==> src/rtl/sar_pkg.sv <==
// rtl/sar_pkg.sv - shared state encoding and width helper for the SAR ADC controller
package sar_pkg;

    typedef enum logic [2:0] {
        IDLE,
        SAMPLE,
        STROBE,
        DECIDE,
        HOLD
    } state_t;

    function automatic int clog2(input int value);
        int r;
        r = 0;
        while ((1 << r) < value) r++;
        return r;
    endfunction

endpackage

==> src/rtl/sar_reg.sv <==
// rtl/sar_reg.sv - successive-approximation register: trial-bit set, keep/clear, bit index
module sar_reg
    import sar_pkg::*;
#(
    parameter int NBITS = 8,
    localparam int IW   = clog2(NBITS)
) (
    input  logic             clk,
    input  logic             rst,
    input  logic             clear,
    input  logic             init,
    input  logic             decide,
    input  logic             comp_out,
    output logic [NBITS-1:0] code,
    output logic [NBITS-1:0] decided,
    output logic             last
);

    logic [IW-1:0]    idx;
    logic [NBITS-1:0] bit_mask;

    assign bit_mask = NBITS'(1) << idx;
    assign decided  = comp_out ? code : (code & ~bit_mask);
    assign last     = (idx == '0);

    always_ff @(posedge clk) begin
        if (rst || clear) begin
            code <= '0;
            idx  <= '0;
        end else if (init) begin
            code <= {1'b1, {(NBITS-1){1'b0}}};
            idx  <= IW'(NBITS - 1);
        end else if (decide) begin
            // the final decision stays in code so HOLD can present it unchanged
            if (last) begin
                code <= decided;
            end else begin
                code <= decided | (bit_mask >> 1);
                idx  <= idx - IW'(1);
            end
        end
    end

endmodule

==> src/rtl/sar_ctrl.sv <==
// rtl/sar_ctrl.sv - SAR ADC conversion sequencer with a one-entry result register
module sar_ctrl
    import sar_pkg::*;
#(
    parameter int NBITS    = 8,
    parameter int SAMP_CYC = 2
) (
    input  logic             clk,
    input  logic             rst,
    input  logic             start,
    output logic             busy,
    output logic             samp,
    output logic             comp_en,
    input  logic             comp_out,
    output logic [NBITS-1:0] dac_code,
    output logic [NBITS-1:0] dout,
    output logic             dout_valid,
    input  logic             dout_ready
);

    state_t           state;
    state_t           state_next;
    logic [7:0]       samp_cnt;
    logic             samp_done;
    logic             out_free;
    logic             load;
    logic             last;
    logic [NBITS-1:0] code;
    logic [NBITS-1:0] decided;

    assign samp_done = (samp_cnt == 8'(SAMP_CYC - 1));
    assign out_free  = !dout_valid || dout_ready;

    always_ff @(posedge clk) begin
        if (rst) state <= IDLE;
        else     state <= state_next;
    end

    always_comb begin
        state_next = state;
        load       = 1'b0;
        unique case (state)
            IDLE:   if (start) state_next = SAMPLE;
            SAMPLE: if (samp_done) state_next = STROBE;
            STROBE: state_next = DECIDE;
            DECIDE: begin
                if (!last) begin
                    state_next = STROBE;
                end else if (out_free) begin
                    load       = 1'b1;
                    state_next = IDLE;
                end else begin
                    state_next = HOLD;
                end
            end
            HOLD: begin
                if (out_free) begin
                    load       = 1'b1;
                    state_next = IDLE;
                end
            end
            default: state_next = IDLE;
        endcase
    end

    always_ff @(posedge clk) begin
        if (rst || state != SAMPLE) samp_cnt <= '0;
        else                        samp_cnt <= samp_cnt + 8'd1;
    end

    sar_reg #(.NBITS(NBITS)) u_sar_reg (
        .clk      (clk),
        .rst      (rst),
        .clear    (state == IDLE && start),
        .init     (state == SAMPLE && samp_done),
        .decide   (state == DECIDE),
        .comp_out (comp_out),
        .code     (code),
        .decided  (decided),
        .last     (last)
    );

    // in HOLD the comparator is stale, so the result comes from the frozen register
    always_ff @(posedge clk) begin
        if (rst) begin
            dout       <= '0;
            dout_valid <= 1'b0;
        end else begin
            if (dout_valid && dout_ready) dout_valid <= 1'b0;
            if (load) begin
                dout       <= (state == HOLD) ? code : decided;
                dout_valid <= 1'b1;
            end
        end
    end

    assign busy     = (state != IDLE);
    assign samp     = (state == SAMPLE);
    assign comp_en  = (state == STROBE);
    assign dac_code = code;

endmodule

==> config.mk <==
export PLATFORM = asap7
export DESIGN_NAME = sar_ctrl
export DESIGN_NICKNAME = d
export VERILOG_FILES = /design/src/rtl/sar_pkg.sv /design/src/rtl/sar_reg.sv /design/src/rtl/sar_ctrl.sv
export SDC_FILE = /design/constraint.sdc
export NUM_CORES = 1
export LEC_CHECK = 0
export ABC_AREA = 1
export BUFFER_PORTS_ARGS = -buffer_cell BUFx2_ASAP7_75t_R
export CORE_ASPECT_RATIO = 1.2
export CORE_MARGIN = 1.2
export CORE_UTILIZATION = 60
export CORNER = TC
export DETAILED_ROUTE_END_ITERATION = 6
export PLACE_DENSITY = 0.92
export SLEW_MARGIN = 30
export SYNTH_ARGS = -nofsm -noshare
export SYNTH_HDL_FRONTEND = slang
export SYNTH_SLANG_ARGS = --single-unit
==> constraint.sdc <==
# times in ps, capacitances in fF
create_clock -name clk -period 740 [get_ports clk]
set_clock_uncertainty 5 [all_clocks]
set_input_delay 148 -clock clk [delete_from_list [all_inputs] [get_ports clk]]
set_output_delay 148 -clock clk [all_outputs]
set_load 1 [all_outputs]
==> flow_summary.ini, run 1 <==
[critical_path]
crit_slowest_cell = DFFHQNx1
worstPathCellList = INVx1 -> AND3x1 -> BUFx2
crit_required_ps = 587
slowest_delay_ps = 92
crit_arrival_ps = 242
cp-start-kind = register
crit_type = reg2out
r2r_setup_slack_ps = 438
crit_family = flip-flops
reg2reg_from = state[0]$_SDFFE_PP0P_
worst-path-buf-inv = 2
crit_path_max_fanout = 6
rr_worst_depth = 5
r2r-end = dout[5]$_SDFFE_PP0P_
endpoint_kind = primary output

[floorplan]
core_area_um2 = 42.5
die_x_um = 8.54
initial_utilization_pct = 63.9
rows = 26
fp.dieH_um = 9.77
die_area_um2 = 83.4
pin_count = 25

[grt]
grt_pass1_wl_um = 706
track_usage_pct = 6.65
grt_start_max_net_pins = 14
grt_pass1_vias = 1678
grt_overflow_total = 0

[timing]
setup_violations = 0
setup_tns_ps = 0
timing.final.crit_share_pct = 53.3
worstMarginPinSlew_ps = 127
slew_headroom_pct = 60.3
min_period_ps = 395
timing.fmax_mhz = 2530
rsz0062_at_grt = no
final_max_slew_viol_count = 0
hold_viol = 0

[min_path]
worstHoldEndpoint = dout[0]$_SDFFE_PP0P_
hold_depth = 3
hold_class = reg2reg
hp-start = u_sar_reg.code[0]$_SDFFE_PP0P_

[yosys]
seq_area_frac_synth_pct = 33.3
postSynthAreaPerCell_um2 = 0.121
synthTopCellsByArea = DFFHQNx1 (33%), NOR2x1 (12%), AOI21x1 (10%), NAND2x1 (8.1%), INVx1 (6.0%)
syn_inst = 225
yosysWarnings = 1
synth_top_cell_area_share_pct = 33.3
synth_area_um2 = 27.1
synth_top_cell_by_area = DFFHQNx1
synth_nets = 230
ys_ff_latch = 31
synthDistinctLibCells = 31

[final_layout]
fin_area_um2 = 30.4
antenna_cells = 0
fin_util_pct = 71.6
layout-drive-gt1-share_pct = 23.0
nNetsFinal = 252
syn_to_final_growth_pct = 12.0

[drt]
avgViaCountPerCell = 5.77
drt_iter0_markers = 29
totalWireLength_um = 419
drt_first_pass_iters = 2
ant_nets = 0
route.vias.total = 1730
wl_per_cell_um = 1.40
drcViolationCount = 0

[place]
io_buffers = 24
gp_congestion = 0.486
dpl_cell_area_um2 = 29.3
dp_hpwl_um = 340

[cts]
h-tree-depth = 2
cts_tree = built
root_buffer = BUFx2
post-cts-setup-buffer-count = 0
clockBufferDepth = 2
cts_buffers = 5
cts.sinks = 31
path_clk_slew_ps = 32
hold_buffers = 0
cts_resized = 0
clock_latency_ps = 51

[power_and_ir_drop]
peakVddDrop_mv = 0.819
p_leak_uw = 0.0270
p_per_area_nw_per_um2 = 3620

[run]
maxCapViolCount = 0

[outcome]
status = finished clean
Yosys cell counts (all sizes together):
cell type / count
BUF: 9
AND4: 1
AOI21: 24
OAI21: 8
AND3: 7
INV: 42
AND2: 2
AO21: 7
DFFHQN: 31
OR2: 1
AOI211: 1
NAND2: 29
OA211: 1
OA21: 6
XOR2: 1
NOR3: 3
AOI22: 2
NAND3: 5
OR3: 4
NOR2: 41
how the worst max path moves through the flow:
stage / startpoint / end / slack (ps) / cells after the start
2_1_floorplan: rst / samp_cnt[3]$_SDFF_PP0_ / 444 / 5
3_3_place_gp: state[0]$_SDFFE_PP0P_ / samp / 409 / 3
3_5_place_dp: state[0]$_SDFFE_PP0P_ / samp / 407 / 3
4_1_cts: state[0]$_SDFFE_PP0P_ / samp / 345 / 3
5_1_grt: state[0]$_SDFFE_PP0P_ / samp / 336 / 3
6_report: state[0]$_SDFFE_PP0P_ / samp / 345 / 3
final cells by class:
cell class | instances | area [µm²]
Fill cell | 238 | 12.1
Clock buffer | 8 | 1.08
Inverter | 42 | 1.98
Tap cell | 52 | 1.52
Timing Repair Buffer | 24 | 1.75
Sequential cell | 31 | 9.04
Multi-Input combinational cell | 143 | 15.0
where the power goes:
part | switching [µW] | internal (µW)
Clock | 17.4 | 27.2
Sequential | 1.81 | 50.7
Combinational | 8.74 | 4.27
worst register-to-register path: cells and delay by family (launching register included):
| family | cells | stage delay (ps) |
|---|---|---|
| AO/OA/AOI/OAI | 2 | 74 |
| flip-flops | 1 | 95 |
| AND/OR/NAND/NOR | 3 | 127 |
cells by family (layout without fill, tap and decap cells):
logic type	count (synthesis)	in the layout	share of synthesized area, %
buffers and inverters	51	74	11.3
XOR/XNOR	1	1	0.591
AND/OR/NAND/NOR	93	93	34.4
flip-flops	31	31	33.3
AO/OA/AOI/OAI	49	49	20.4
metrics by stage:
| stage | power (µW) | std cells | hold slack [ps] | worst slack (ps) |
|---|---|---|---|---|
| after global routing | 113 | 300 | 64.8 | 336 |
| after global placement | 67.5 | 292 | 62.8 | 409 |
| after detailed placement | 67.8 | 292 | 62.6 | 407 |
| after floorplan | 67.4 | 225 | 62.9 | 444 |
| after CTS | 110 | 300 | 62.4 | 345 |
| final | 110 | 300 | 61.7 | 345 |
registers in the layout, indices dropped and copies added, names as in the netlist:
signal and count:
dout 8, samp_cnt 8, u_sar_reg.code 8, state 3, u_sar_reg.idx 3, dout_valid 1
layer usage:
| layer | vias up | routed length, µm | global-route usage, % |
|---|---|---|---|
| M3 | 61 | 229 | 14.5 |
| M7 | - | 0 | 0 |
| M4 | 19 | 32 | 2.47 |
| M5 | 0 | 15 | 2.49 |
| M2 | 910 | 142 | 12.5 |
| M6 | 0 | 0 | 0 |
| M1 | 740 | - | - |
placed cells by master, fill, tap and decap left out:
| cell | n |
|---|---|
| INVx2 | 3 |
| NOR2x1 | 37 |
| NOR2x2 | 4 |
| OR2x2 | 1 |
| NOR3x1 | 3 |
| AOI22x1 | 2 |
| AND3x1 | 7 |
| AOI211x1 | 1 |
| NAND2x2 | 4 |
| NAND3x2 | 1 |
| INVx5 | 1 |
| DFFHQNx1 | 31 |
| XOR2x2 | 1 |
| OA21x2 | 6 |
| AND4x1 | 1 |
| INVx1 | 37 |
| AND2x2 | 2 |
| AOI21x1 | 24 |
| BUFx2 | 30 |
| BUFx10 | 1 |
| OR3x1 | 4 |
| NAND2x1 | 25 |
| BUFx24 | 1 |
| OAI21x1 | 8 |
| NAND3x1 | 4 |
| OA211x2 | 1 |
| INVx4 | 1 |
| AO21x1 | 7 |
No activity file was read; power rests on OpenSTA's default activity.
==> inputs of run 2 (changes only) <==
--- a/config.mk
+++ b/config.mk
@@ -5,14 +5,14 @@
 export SDC_FILE = /design/constraint.sdc
 export NUM_CORES = 1
 export LEC_CHECK = 0
-export ABC_AREA = 1
+export ABC_AREA = 0
 export BUFFER_PORTS_ARGS = -buffer_cell BUFx2_ASAP7_75t_R
 export CORE_ASPECT_RATIO = 1.2
 export CORE_MARGIN = 1.2
-export CORE_UTILIZATION = 60
+export CORE_UTILIZATION = 52
 export CORNER = TC
 export DETAILED_ROUTE_END_ITERATION = 6
-export PLACE_DENSITY = 0.92
+export PLACE_DENSITY = 0.86
 export SLEW_MARGIN = 30
 export SYNTH_ARGS = -nofsm -noshare
 export SYNTH_HDL_FRONTEND = slang
==> constraint.sdc (replaced) <==
# times in ps, capacitances in fF
create_clock -name clk -period 330 [get_ports clk]
set_clock_uncertainty 5 [all_clocks]
set_input_delay 66 -clock clk [delete_from_list [all_inputs] [get_ports clk]]
set_output_delay 66 -clock clk [all_outputs]
set_load 1 [all_outputs]
==> run 2 against run 1 <==
- sequential cell count unchanged
- final area down 7.9%
- combinational power up 150%
- synthesized area down 10%
- clock-buffer cell count unchanged
- sequential share of layout area up 2.5 points
- total power up 100%
- sequential power up 120%
==> flow_summary.ini, run 2 <==
[timing]
setup_tns_ps = 0
timing.final.crit_share_pct = 95.0
min_period_ps = 314
setup_ws_ps = 16.4
timing.fmax_mhz = 3190
slew_headroom_pct = 67.1
final_max_slew_viol_count = 0
rsz0062_at_grt = no
worstMarginPinSlew_ps = 105
setup_violations = 0
hold_viol = 0
hold_ws_ps = 32.9

[yosys]
synth_comb_area_leader = simple AND/OR/NAND/NOR gates
synthDistinctLibCells = 30
synth_simple_gate_area_share_pct = 27.6
ys_ff_latch = 31
syn_inst = 192
synth_ff_type = DFFHQNx1
synthArstFlopShare_pct = 0
postSynthAreaPerCell_um2 = 0.127
synth_nets = 197
synth-compound-area-share_pct = 24.6
synth_commonest_cells = DFFHQNx1 (31), INVx1 (27), AND3x1 (20), OA21x2 (20)
synth_top_cell_by_area = DFFHQNx1
synth_top_cell_area_share_pct = 37.0
synthTopCellsByArea = DFFHQNx1 (37%), OA21x2 (8.4%), AND3x1 (7.2%), INVx1 (4.8%), AOI211x1 (3.6%)
synth-adder-area-share_pct = 0
synth_area_um2 = 24.4
seq_area_frac_synth_pct = 37.0
yosysWarnings = 1
synth_xor_area_share_pct = 1.97
post-synth-top-count-cell = DFFHQNx1

[power_and_ir_drop]
p_leak_uw = 0.0261
p_total_uw = 222
p_sw_uw = 60.0
pwr-share-comb_pct = 14.5
swShare_pct = 27.0
p_per_area_nw_per_um2 = 7930
seqPwrFrac_pct = 53.4
peakVddDrop_mv = 2.01
p_int_uw = 162
power.share.clock_pct = 32.2

[critical_path]
endpoint_kind = primary output
crit_path_max_fanout = 9
crit_arrival_ps = 243
crit_type = reg2out
reg2reg_from = state[0]$_SDFFE_PP0P_
crit_required_ps = 259
crit_start = state[0]$_SDFFE_PP0P_
cp-start-kind = register

[grt]
track_usage_pct = 6.70
grt_pass1_wl_um = 753
grt_overflow_total = 0
grt_start_max_net_pins = 15
grt_pass1_vias = 1711

[drt]
ant_nets = 0
avgViaCountPerCell = 6.51
totalWireLength_um = 444
drcViolationCount = 0
route.vias.total = 1772
drt_iter0_markers = 44
wl_per_cell_um = 1.63
drt_first_pass_iters = 3

[place]
dp_cells = 264
gp_congestion = 0.476
dp_hpwl_um = 339
dp_slack_ps = 45.4
io_buffers = 24

[min_path]
hp-start = rst
hold_class = in2reg

[floorplan]
die_area_um2 = 85.7
die_x_um = 8.66
core_area_um2 = 45.3
initial_utilization_pct = 53.9
pin_count = 25
rows = 27
fp.dieH_um = 9.91

[cts]
path_clk_slew_ps = 30
cts.sinks = 31
cts_buffers = 5
cts_resized = 0
cts_tree = built
h-tree-depth = 2
post-cts-setup-buffer-count = 0
clockBufferDepth = 2
hold_buffers = 0
clock_latency_ps = 51
root_buffer = BUFx2

[final_layout]
antenna_cells = 0
final_cell_mix = BUFx2 (31), DFFHQNx1 (31), INVx1 (27)
layout-drive-gt1-share_pct = 35.8
stdcell_count = 272
nNetsFinal = 222
reg.largest.list = dout x8, samp_cnt x8, u_sar_reg.code x8
syn_to_final_growth_pct = 14.7
final.fill_count = 239

[outcome]
status = finished clean

[run]
maxCapViolCount = 0
## run 2: final timing paths
kind	to	slack [ps]	cells past startpoint
worst max register to register	u_sar_reg.code[3]$_SDFFE_PP0P_	52	4
worst max-delay path	samp	16	3
worst min register to register	dout[0]$_SDFFE_PP0P_	62	2
worst min-delay path	dout[0]$_SDFFE_PP0P_	33	2
## run 2: metrics by stage
| step | utilization (%) | instance area (µm²) |
|---|---|---|
| 2_1_floorplan | - | 24.4 |
| 3_3_place_gp | 60.3 | 27.3 |
| 3_5_place_dp | 60.3 | 27.3 |
| 4_1_cts | 61.9 | 28.0 |
| 5_1_grt | 61.9 | 28.0 |
| 6_report | 61.9 | 28.0 |
## run 2: area by class of cell
type,instances,area (µm²),share of cell area [%]
clock buffer,8,0.714,2.55
inverter,27,1.18,4.22
multi-input combinational,122,13.2,47.2
sequential,31,9.04,32.3
tap,54,1.57,5.62
timing repair buffer,30,2.27,8.12
## run 2: cells by family (layout without fill, tap and decap cells)
| family | Yosys count | after routing |
|---|---|---|
| AND/OR/NAND/NOR | 69 | 69 |
| AO/OA/AOI/OAI | 50 | 50 |
| buffers and inverters | 39 | 65 |
| flip-flops | 31 | 31 |
| XOR/XNOR | 3 | 3 |
## run 2: metal layers
metal  routed length, µm  vias up  share of wire [%]  track usage (%)
M5                    11        0                2.5             2.23
M3                   233       96                 52             14.3
M2                   159      936                 36             13.5
M6                     0        0                  0                0
M7                     0        -                  0                0
M4                    39       13                8.8             2.45
M1                     -      727                  -                -
## run 2: power groups by stage
stage	sequential (µW)	clock (µW)	combinational, µW
global placement	123	0	31.7
CTS	118	72.3	32.1
global route	119	75.1	34.0
detailed placement	123	0	32.0
floorplan	122	0	27.4
finish	118	71.4	32.1
## run 2: critical path, cell delays in order, from the launching register on
cell and delay (ps):
DFFHQNx1 80, INVx1 30, AND3x1 50, BUFx2 30
==> inputs of run 3 (changes only) <==
--- a/config.mk
+++ b/config.mk
@@ -6,13 +6,13 @@
 export NUM_CORES = 1
 export LEC_CHECK = 0
 export ABC_AREA = 0
-export BUFFER_PORTS_ARGS = -buffer_cell BUFx2_ASAP7_75t_R
 export CORE_ASPECT_RATIO = 1.2
 export CORE_MARGIN = 1.2
-export CORE_UTILIZATION = 52
+export CORE_UTILIZATION = 60
 export CORNER = TC
 export DETAILED_ROUTE_END_ITERATION = 6
-export PLACE_DENSITY = 0.86
+export DONT_BUFFER_PORTS = 1
+export PLACE_DENSITY = 0.76
 export SLEW_MARGIN = 30
 export SYNTH_ARGS = -nofsm -noshare
 export SYNTH_HDL_FRONTEND = slang
==> constraint.sdc (replaced) <==
# times in ps, capacitances in fF
create_clock -name clk -period 340 [get_ports clk]
set_clock_uncertainty 5 [all_clocks]
set_input_delay 68 -clock clk [delete_from_list [all_inputs] [get_ports clk]]
set_output_delay 68 -clock clk [all_outputs]
set_load 1 [all_outputs]
==> run 3 against run 2 <==
- setup slack better by 35 ps
- critical path depth up 1
- clock-buffer cell count down 2
- core utilization up 4.6 points
- largest cell class unchanged
- sequential cell count unchanged
- routed wire length up 0.23%
- largest power group unchanged
- register-to-register slack about the same
- critical path type is now reg2reg
==> flow_summary.ini, run 3 (synthesis results as in run 2) <==
[drt]
drt_first_pass_iters = 2
ant_nets = 0
avgViaCountPerCell = 7.12
route.vias.total = 1731
wl_per_cell_um = 1.83
drt_iter0_markers = 33
totalWireLength_um = 445
drcViolationCount = 0

[grt]
grt_pass1_wl_um = 737
grt_pass1_vias = 1611
grt_overflow_total = 0
grt_start_max_net_pins = 15
track_usage_pct = 7.44

[timing]
timing.fmax_mhz = 3470
worstMarginPinSlew_ps = 106
setup_violations = 0
rsz0062_at_grt = no
slew_headroom_pct = 66.8
hold_viol = 0
setup_tns_ps = 0
hold_ws_ps = 4.02
setup_ws_ps = 51.5
min_period_ps = 289
final_max_slew_viol_count = 0
timing.final.crit_share_pct = 84.9

[critical_path]
slowest_delay_ps = 89
worstPathCellList = NAND2x1 -> OR3x1 -> NAND2x1 -> AO21x1
crit_slowest_cell = DFFHQNx1
crit_type = reg2reg
endpoint_kind = register
cp-start-kind = register
crit_top_cell = NAND2x1
crit_required_ps = 373
crit_path_max_fanout = 13
crit_arrival_ps = 321

[place]
io_buffers = 0
dp_slack_ps = 52.0
dp_hpwl_um = 344
gp_congestion = 0.482
dpl_cell_area_um2 = 25.3

[power_and_ir_drop]
peakVddDrop_mv = 2.71
p_per_area_nw_per_um2 = 7420
p_total_uw = 192
p_leak_uw = 0.0230
swShare_pct = 27.6
pwr-share-comb_pct = 13.7
p_int_uw = 139
seqPwrFrac_pct = 59.8
p_sw_uw = 53.0
power.share.clock_pct = 26.6

[cts]
cts_tree = built
post-cts-setup-buffer-count = 0
clock_latency_ps = 50
h-tree-depth = 2
root_buffer = BUFx2
cts_buffers = 5
path_clk_slew_ps = 27
cts.sinks = 31
clockBufferDepth = 2

[final_layout]
final_cell_mix = DFFHQNx1 (31), INVx1 (27), AND3x1 (20), OA21x2 (20)
antenna_cells = 0
fin_area_um2 = 25.9
layout_commonest_cell = DFFHQNx1
syn_to_final_growth_pct = 6.15
nNetsFinal = 199
layout-drive-gt1-share_pct = 27.5
reg.largest.list = dout x8, samp_cnt x8, u_sar_reg.code x8

[floorplan]
die_area_um2 = 77.2
pin_count = 25
fp.dieH_um = 9.39
rows = 25
initial_utilization_pct = 62.6
core_area_um2 = 39.0
die_x_um = 8.22

[run]
maxCapViolCount = 0

[min_path]
hold_class = in2reg

[outcome]
status = finished clean
-- run 3: cell count changes in the layout (fill, tap and decap cells not counted), sizes merged --
cell / change
BUF: -25
-- run 3: metrics by stage --
stage	cells	utilization, %
2_1_floorplan	192	-
3_3_place_gp	235	65.0
3_5_place_dp	235	65.0
4_1_cts	241	66.1
5_1_grt	243	66.5
6_report	243	66.5
-- run 3: worst paths after layout --
kind                                        from                     to  slack, ps  cells past startpoint
setup / recovery           state[1]$_SDFFE_PP0P_   dout[7]$_SDFFE_PP0P_         51                      4
hold / removal                               rst  state[0]$_SDFFE_PP0P_          4                      1
setup reg to reg           state[1]$_SDFFE_PP0P_   dout[7]$_SDFFE_PP0P_         51                      4
hold reg to reg   u_sar_reg.code[0]$_SDFFE_PP0P_   dout[0]$_SDFFE_PP0P_         63                      2
-- run 3: worst max-delay path: cells and delay by family, from the launching register on --
family / cells / cell delay, ps
simple gates: 3 / 158
compound gates: 1 / 24
flops: 1 / 89
-- run 3: timing repair --
action | 4_1_cts | 5_1_grt
hold buffers | 0 | 2
hold endpoints to repair | 0 | 2
gates resized for setup | 0 | 0
-- run 3: final cells by class --
cell class | instances | area (µm²)
inverters | 27 | 1.18
clock buffers | 6 | 0.437
well taps | 50 | 1.46
multi-input cells | 122 | 13.2
repair buffers | 7 | 0.583
fillers | 214 | 13.1
flip-flops and latches | 31 | 9.04
-- run 3: per-layer routing --
metal / routed length, µm / GRT usage (%)
M4: 47 / 2.99
M3: 238 / 16.4
M5: 17 / 2.25
M6: 0 / 0
M7: 0 / 0
M2: 142 / 14.3
-- run 3: power by group through the flow --
stage / registers, µW / logic [µW] / clock network [µW]
floorplan: 118 / 26.6 / 0
global placement: 119 / 25.5 / 0
detailed placement: 120 / 25.7 / 0
CTS: 115 / 25.8 / 51.4
global route: 115 / 27.8 / 54.6
finish: 115 / 26.3 / 51.1
